==> src/rtl/wowi_swap_sched_if.sv <==
// rtl/wowi_swap_sched_if.sv - requester and adapter bundles for the swap scheduler
// Requester side carries two packed lanes; adapter side is the word-wide BRAM adapter handshake.

interface wowi_swap_req_if;
   logic [1:0]  req_valid;
   logic [15:0] req_addr_a;
   logic [15:0] req_addr_b;
   logic [1:0]  req_done;
   logic [1:0]  req_err;

   modport master (
      output req_valid,
      output req_addr_a,
      output req_addr_b,
      input  req_done,
      input  req_err
   );

   modport slave (
      input  req_valid,
      input  req_addr_a,
      input  req_addr_b,
      output req_done,
      output req_err
   );
endinterface

interface wowi_swap_ad_if #(
   parameter int W = 16
);
   logic         ad_st_read;
   logic         ad_st_write;
   logic [7:0]   ad_base_addr;
   logic [W-1:0] ad_write_data;
   logic [W-1:0] ad_read_data;
   logic         ad_flip_ready;
   logic         ad_wrt_done;

   modport master (
      output ad_st_read,
      output ad_st_write,
      output ad_base_addr,
      output ad_write_data,
      input  ad_read_data,
      input  ad_flip_ready,
      input  ad_wrt_done
   );

   modport slave (
      input  ad_st_read,
      input  ad_st_write,
      input  ad_base_addr,
      input  ad_write_data,
      output ad_read_data,
      output ad_flip_ready,
      output ad_wrt_done
   );
endinterface

==> src/rtl/wowi_swap_sched.sv <==
// rtl/wowi_swap_sched.sv - round-robin scheduler issuing atomic two-word swaps through one BRAM adapter
// Outputs are decoded from registered state, so an asynchronous reset clears them immediately.

module wowi_swap_sched #(
   parameter int DATA_WIDTH = 8,
   parameter int WORD_BYTES = 2,
   parameter int TIMEOUT    = 15
) (
   input  logic           clk,
   input  logic           rst,
   output logic           busy,
   wowi_swap_req_if.slave req,
   wowi_swap_ad_if.master ad
);

   localparam int W   = DATA_WIDTH * WORD_BYTES;
   localparam int WDW = $clog2(TIMEOUT + 1);

   typedef enum logic [3:0] {
      S_IDLE,
      S_GRANT,
      S_RD_A,
      S_W_RA,
      S_RD_B,
      S_W_RB,
      S_WR_A,
      S_W_WA,
      S_WR_B,
      S_W_WB,
      S_FIN,
      S_ABORT
   } state_t;

   state_t         state_q, state_d;
   logic           gnt_q, gnt_d;
   logic           prio_q, prio_d;
   logic [7:0]     addr_a_q, addr_a_d;
   logic [7:0]     addr_b_q, addr_b_d;
   logic [W-1:0]   word_a_q, word_a_d;
   logic [W-1:0]   word_b_q, word_b_d;
   logic [WDW-1:0] wd_q, wd_d;
   logic           wd_last;
   logic           pick;

   // The cycle with wd_q == TIMEOUT-1 is the last one a response is still honoured in.
   assign wd_last = (wd_q == WDW'(TIMEOUT - 1));

   always_ff @(posedge clk or posedge rst) begin
      if (rst) begin
         state_q  <= S_IDLE;
         gnt_q    <= 1'b0;
         prio_q   <= 1'b0;
         addr_a_q <= '0;
         addr_b_q <= '0;
         word_a_q <= '0;
         word_b_q <= '0;
         wd_q     <= '0;
      end else begin
         state_q  <= state_d;
         gnt_q    <= gnt_d;
         prio_q   <= prio_d;
         addr_a_q <= addr_a_d;
         addr_b_q <= addr_b_d;
         word_a_q <= word_a_d;
         word_b_q <= word_b_d;
         wd_q     <= wd_d;
      end
   end

   always_comb begin
      state_d  = state_q;
      gnt_d    = gnt_q;
      prio_d   = prio_q;
      addr_a_d = addr_a_q;
      addr_b_d = addr_b_q;
      word_a_d = word_a_q;
      word_b_d = word_b_q;
      wd_d     = wd_q;
      pick     = prio_q;

      case (state_q)
         S_IDLE: begin
            if (|req.req_valid) begin
               state_d = S_GRANT;
            end
         end

         S_GRANT: begin
            // prio_q names the requester that wins a tie; it flips away from each grant.
            if (req.req_valid == 2'b11) begin
               pick = prio_q;
            end else begin
               pick = req.req_valid[1];
            end
            if (|req.req_valid) begin
               gnt_d    = pick;
               prio_d   = ~pick;
               addr_a_d = pick ? req.req_addr_a[15:8] : req.req_addr_a[7:0];
               addr_b_d = pick ? req.req_addr_b[15:8] : req.req_addr_b[7:0];
               state_d  = (addr_a_d == addr_b_d) ? S_FIN : S_RD_A;
            end else begin
               state_d = S_IDLE;
            end
         end

         S_RD_A: begin
            wd_d    = '0;
            state_d = S_W_RA;
         end

         S_W_RA: begin
            if (ad.ad_flip_ready) begin
               word_a_d = ad.ad_read_data;
               state_d  = S_RD_B;
            end else if (wd_last) begin
               state_d = S_ABORT;
            end else begin
               wd_d = wd_q + 1'b1;
            end
         end

         S_RD_B: begin
            wd_d    = '0;
            state_d = S_W_RB;
         end

         S_W_RB: begin
            if (ad.ad_flip_ready) begin
               word_b_d = ad.ad_read_data;
               state_d  = S_WR_A;
            end else if (wd_last) begin
               state_d = S_ABORT;
            end else begin
               wd_d = wd_q + 1'b1;
            end
         end

         S_WR_A: begin
            wd_d    = '0;
            state_d = S_W_WA;
         end

         S_W_WA: begin
            if (ad.ad_wrt_done) begin
               state_d = S_WR_B;
            end else if (wd_last) begin
               state_d = S_ABORT;
            end else begin
               wd_d = wd_q + 1'b1;
            end
         end

         S_WR_B: begin
            wd_d    = '0;
            state_d = S_W_WB;
         end

         S_W_WB: begin
            if (ad.ad_wrt_done) begin
               state_d = S_FIN;
            end else if (wd_last) begin
               state_d = S_ABORT;
            end else begin
               wd_d = wd_q + 1'b1;
            end
         end

         S_FIN:   state_d = S_IDLE;
         S_ABORT: state_d = S_IDLE;
         default: state_d = S_IDLE;
      endcase
   end

   // Address and data stay put from the start pulse through the matching wait state.
   always_comb begin
      busy             = (state_q != S_IDLE);
      ad.ad_st_read    = (state_q == S_RD_A) || (state_q == S_RD_B);
      ad.ad_st_write   = (state_q == S_WR_A) || (state_q == S_WR_B);
      ad.ad_base_addr  = '0;
      ad.ad_write_data = '0;
      req.req_done     = 2'b00;
      req.req_err      = 2'b00;

      case (state_q)
         S_RD_A, S_W_RA: ad.ad_base_addr = addr_a_q;
         S_RD_B, S_W_RB: ad.ad_base_addr = addr_b_q;
         S_WR_A, S_W_WA: begin
            ad.ad_base_addr  = addr_a_q;
            ad.ad_write_data = word_b_q;
         end
         S_WR_B, S_W_WB: begin
            ad.ad_base_addr  = addr_b_q;
            ad.ad_write_data = word_a_q;
         end
         S_FIN:   req.req_done = gnt_q ? 2'b10 : 2'b01;
         S_ABORT: req.req_err  = gnt_q ? 2'b10 : 2'b01;
         default: ;
      endcase
   end

endmodule
==> src/flat_wrapper.sv <==
// flat-port wrapper written by rule: the top's interface ports become plain ports
module wowi_swap_sched_flat 
#(
   parameter int DATA_WIDTH = 8,
   parameter int WORD_BYTES = 2,
   parameter int TIMEOUT    = 15
)
  (clk, rst, busy, req_req_valid, req_req_addr_a, req_req_addr_b, req_req_done, req_req_err, ad_ad_st_read, ad_ad_st_write, ad_ad_base_addr, ad_ad_write_data, ad_ad_read_data, ad_ad_flip_ready, ad_ad_wrt_done);
  wowi_swap_req_if req_i ();
  wowi_swap_ad_if ad_i ();
  input  logic clk;
  input  logic rst;
  output logic busy;
  input wire logic [$bits(req_i.req_valid)-1:0] req_req_valid;
  input wire logic [$bits(req_i.req_addr_a)-1:0] req_req_addr_a;
  input wire logic [$bits(req_i.req_addr_b)-1:0] req_req_addr_b;
  output wire logic [$bits(req_i.req_done)-1:0] req_req_done;
  output wire logic [$bits(req_i.req_err)-1:0] req_req_err;
  output wire logic [$bits(ad_i.ad_st_read)-1:0] ad_ad_st_read;
  output wire logic [$bits(ad_i.ad_st_write)-1:0] ad_ad_st_write;
  output wire logic [$bits(ad_i.ad_base_addr)-1:0] ad_ad_base_addr;
  output wire logic [$bits(ad_i.ad_write_data)-1:0] ad_ad_write_data;
  input wire logic [$bits(ad_i.ad_read_data)-1:0] ad_ad_read_data;
  input wire logic [$bits(ad_i.ad_flip_ready)-1:0] ad_ad_flip_ready;
  input wire logic [$bits(ad_i.ad_wrt_done)-1:0] ad_ad_wrt_done;
  assign req_i.req_valid = req_req_valid;
  assign req_i.req_addr_a = req_req_addr_a;
  assign req_i.req_addr_b = req_req_addr_b;
  assign req_req_done = req_i.req_done;
  assign req_req_err = req_i.req_err;
  assign ad_ad_st_read = ad_i.ad_st_read;
  assign ad_ad_st_write = ad_i.ad_st_write;
  assign ad_ad_base_addr = ad_i.ad_base_addr;
  assign ad_ad_write_data = ad_i.ad_write_data;
  assign ad_i.ad_read_data = ad_ad_read_data;
  assign ad_i.ad_flip_ready = ad_ad_flip_ready;
  assign ad_i.ad_wrt_done = ad_ad_wrt_done;
  wowi_swap_sched #(.DATA_WIDTH(DATA_WIDTH), .WORD_BYTES(WORD_BYTES), .TIMEOUT(TIMEOUT)) u_core (.clk(clk), .rst(rst), .busy(busy), .req(req_i), .ad(ad_i));
endmodule
==> config.mk <==
export PLATFORM = asap7
export DESIGN_NAME = wowi_swap_sched_flat
export DESIGN_NICKNAME = d
export VERILOG_FILES = /design/src/rtl/wowi_swap_sched_if.sv /design/src/rtl/wowi_swap_sched.sv /design/src/flat_wrapper.sv
export SDC_FILE = /design/constraint.sdc
export NUM_CORES = 1
export LEC_CHECK = 0
export ABC_AREA = 1
export BUFFER_PORTS_ARGS = -buffer_cell BUFx3_ASAP7_75t_R
export CAP_MARGIN = 20
export CORE_AREA = 2 2 14 14.2
export CORNER = WC
export DETAILED_ROUTE_END_ITERATION = 10
export DIE_AREA = 0 0 16 16.2
export GPL_TIMING_DRIVEN = 0
export PLACE_DENSITY_LB_ADDON = 0.2
export SYNTH_ARGS = -nofsm -noshare
export SYNTH_HDL_FRONTEND = slang
export SYNTH_SLANG_ARGS = --single-unit
==> constraint.sdc <==
# times in ps, capacitances in fF
create_clock -name clk -period 720 [get_ports clk]
set_input_delay 108 -clock clk [delete_from_list [all_inputs] [get_ports clk]]
set_output_delay 108 -clock clk [all_outputs]
set_load 5 [all_outputs]
==> results.md <==
- false — unrepaired setup endpoints after global routing
- 0 — remaining design rule violation count
- 94.00% — part of the cycle the worst path needs
- 0 ps — Total Negative Setup Slacks
- 444 — cell count after synthesis
- 39.33% — starting utilization of the core area
- 44 — Row Count
- 30 ps — clock transition time at the flip-flop clock pins of the worst setup and hold paths
- 21.99 sq um — Storage cell area
- 1.478 GHz — achievable clock frequency
- 0 — number of hold-slack violations in the final timing report
- 6.062 — via density per instance
- 62.24% — slew margin rel.
- output port — endpoint type of the worst setup path
- 6535 nW/um^2 — Cell Pwr Density
- 0.5469 — final weighted congestion of routability-driven global placement
- 0.7565 uW — Leak Pwr
- 39.44% — part of the Yosys area used for sequential elements
- 0 — antenna fix cells
- in2async — Tightest Hold Check Type
- 89 ps — clock latency on the worst-skew pair
- 4183 — via count of the routed design
- 983.5 microns — HPWL reported at the end of detailed placement
- 141.8 sq um — standard cell core area
- 612 ps — worst endpoint required time
- 43.20 ps — Setup WS post-layout
- 2 — buffer depth of the longest clock path
- 85 — I/O pin cnt
- 26.29 sq um — total area of multi-input combinational cells
- 34 — unique cell type count in the Yosys netlist
- 827 — fillcell total
- 1.404 mV — worst-case vdd ir drop
- 9 — Num CTS Buffers
- 676.8 ps — final period demand of the worst path
- DFFASRHQNx1 — largest area contributor in the synthesized netlist
- 1 — Yosys warnings
- DFFASRHQNx1, NOR2x1, AO21x1 — top cells by area in the synthesized netlist
- 55.75 sq um — netlist area before placement
- 0 — Resized Gates After CTS
- 120.8 ps — transition time at the pin with the least slew margin
- finished clean — run status
- 3 — H-tree depth
- 0.1256 sq um — mean instance size in the synthesized netlist
- 0 — max capacitance violation total
- 58 — Seq cells post-synth
- 10 — largest driver fanout on the critical path
- 651 — final net count
- 259.2 sq um — total die area
- 4 — length of the first detailed-routing pass in iterations
- 4040 — number of global-route vias before repair
- 83 — number of port buffers
- 4.792 ps — Final Skew
- 5.983% — overall global routing resource usage
- 462.3 uW — Tot Pwr
- 0 — hold_buf cts
- 39.44% — share of the synthesized area in the top cell type
- 0 — total congestion overflow after global routing
- 0 — Slew Limit Fails
- 58 — CTS sink count
- flip-flop — Critical Path Start Type
- 1258 microns — aggregate routed wire length
- built — TritonCTS clock tree
- 0 — Finish-stage setup viols
- 0 — post-route antenna net violation count
- 145.5 ps — pre-CTS WS
- 26.88% — Layout area overhead
- reg2out — Worst Path Class, Setup
- 31 — largest net degree at the start of global routing
- 1.823 microns — average wire per cell in the routed design
- 0 — setup bufs post-CTS
- 2021 microns — wire length of the first global-routing pass
- 569 ps — endpoint arrival time on the critical path
- 30.23% — fraction of layout instances using a drive strength above 1
- 16.20 microns — die height
- 74 — DRC violation total after the first TritonRoute iteration
- 16 microns — Die X
- BUFx4 — clock root buffer
[path summary, 6_finish.rpt]
check	cells past startpoint	end	start	slack [ps]
max in group asynchronous	4	u_core.addr_a_q[1]$_DFFE_PP0P_	rst	602
min in group clk	2	u_core.word_a_q[5]$_DFFE_PP0P_	ad_ad_read_data[5]	45
setup reg to reg	8	u_core.wd_q[0]$_DFFE_PP0P_	u_core.state_q[3]$_DFFE_PP0P_	268
hold reg to reg	2	u_core.addr_b_q[3]$_DFFE_PP0P_	u_core.addr_b_q[3]$_DFFE_PP0P_	102
hold / removal	3	u_core.word_b_q[6]$_DFFE_PP0P_	rst	43
setup / recovery	8	ad_ad_base_addr[1]	u_core.state_q[3]$_DFFE_PP0P_	43
[placed cells by master (no fill, tap or decap), types with 24 or more instances in the layout]
cell type and n:
AO21x1 58, AO32x1 24, BUFx2 38, BUFx3 90
DFFASRHQNx1 58, INVx1 79, NAND2x1 25, NOR2x1 63
OAI21x1 24, TIEHIx1 58
[stage by stage]
step	area, sq um	util (%)	hold WS [ps]	std cells
floorplan	58.25	-	96.08	501
global placement	68.07	48.02	101.6	672
detailed placement	68.74	48.49	101.7	674
CTS	70.74	49.90	42.26	690
global route	70.74	49.90	38.08	690
finish	70.74	49.90	43.40	690
[metal layers]
metal | wire length, microns | vias to the layer above | share of wire, % | track usage (%)
M7 | 0 | - | 0 | 0
M4 | 123 | 52 | 9.8 | 2.534
M6 | 0 | 0 | 0 | 0
M2 | 485 | 2248 | 39 | 12.81
M5 | 68 | 0 | 5.4 | 2.555
M1 | - | 1656 | - | -
M3 | 580 | 227 | 46 | 11.38
[sequential cells by signal (all words and copies together) (netlist names)]
| register | count |
|---|---|
| u_core.addr_b_q | 8 |
| u_core.addr_a_q | 8 |
| u_core.gnt_q | 1 |
| u_core.word_a_q | 16 |
| u_core.wd_q | 4 |
| u_core.word_b_q | 16 |
| u_core.prio_q | 1 |
| u_core.state_q | 4 |
[final cells by class]
cell class              count  area share [%]
well taps                  88           3.627
multi-input cells         254           37.16
flip-flops and latches     58           31.08
clock buffers              16           2.824
tie cells                  58           3.586
repair buffers             85           11.17
inverters                  86           5.606
plain buffers              45           4.946
[synthesized netlist by cell type]
cell         number
AND2x2            6
AND2x4            1
AND3x1            2
AND4x1            1
AND5x1            4
AO21x1           58
AO32x1           24
AOI21x1           4
AOI22x1           1
BUFx2            36
BUFx3             7
BUFx4f            1
BUFx6f            1
DFFASRHQNx1      58
INVx1            80
INVx2             3
INVx3             1
INVx4             1
INVx5             1
NAND2x1          25
NAND2x2           6
NAND3x1          12
NOR2x1           63
NOR2x2            4
NOR3x1            2
OA21x2            4
OA22x2            1
OAI21x1          24
OAI22x1           2
OR3x1             2
OR3x2             1
OR4x1             1
TIEHIx1           1
XOR2x2            6
[logic make-up after synthesis]
| kind of cell | share of synthesized area [%] |
|---|---|
| buf+inv | 13.34 |
| simple gates | 23.67 |
| compound gates | 21.76 |
| flops | 39.44 |
| xor+xnor | 1.726 |
| other cells | 0.07845 |
[critical path, stage by stage (launching register included)]
cell	delay [ps]
DFFASRHQNx1	139
BUFx3	66
NOR2x2	23
BUFx2	49
INVx1	28
NAND2x1	53
AO32x1	55
BUFx2	30
BUFx3	33
[where the power goes]
| group | leakage (uW) | switching (uW) | internal (uW) |
|---|---|---|---|
| combinational | 0.582 | 130 | 110 |
| clock | 0.0351 | 26.2 | 39.5 |
| sequential | 0.139 | 26.1 | 129 |
| total | 0.756 | 183 | 279 |
Power figures use the tool's default switching activity.
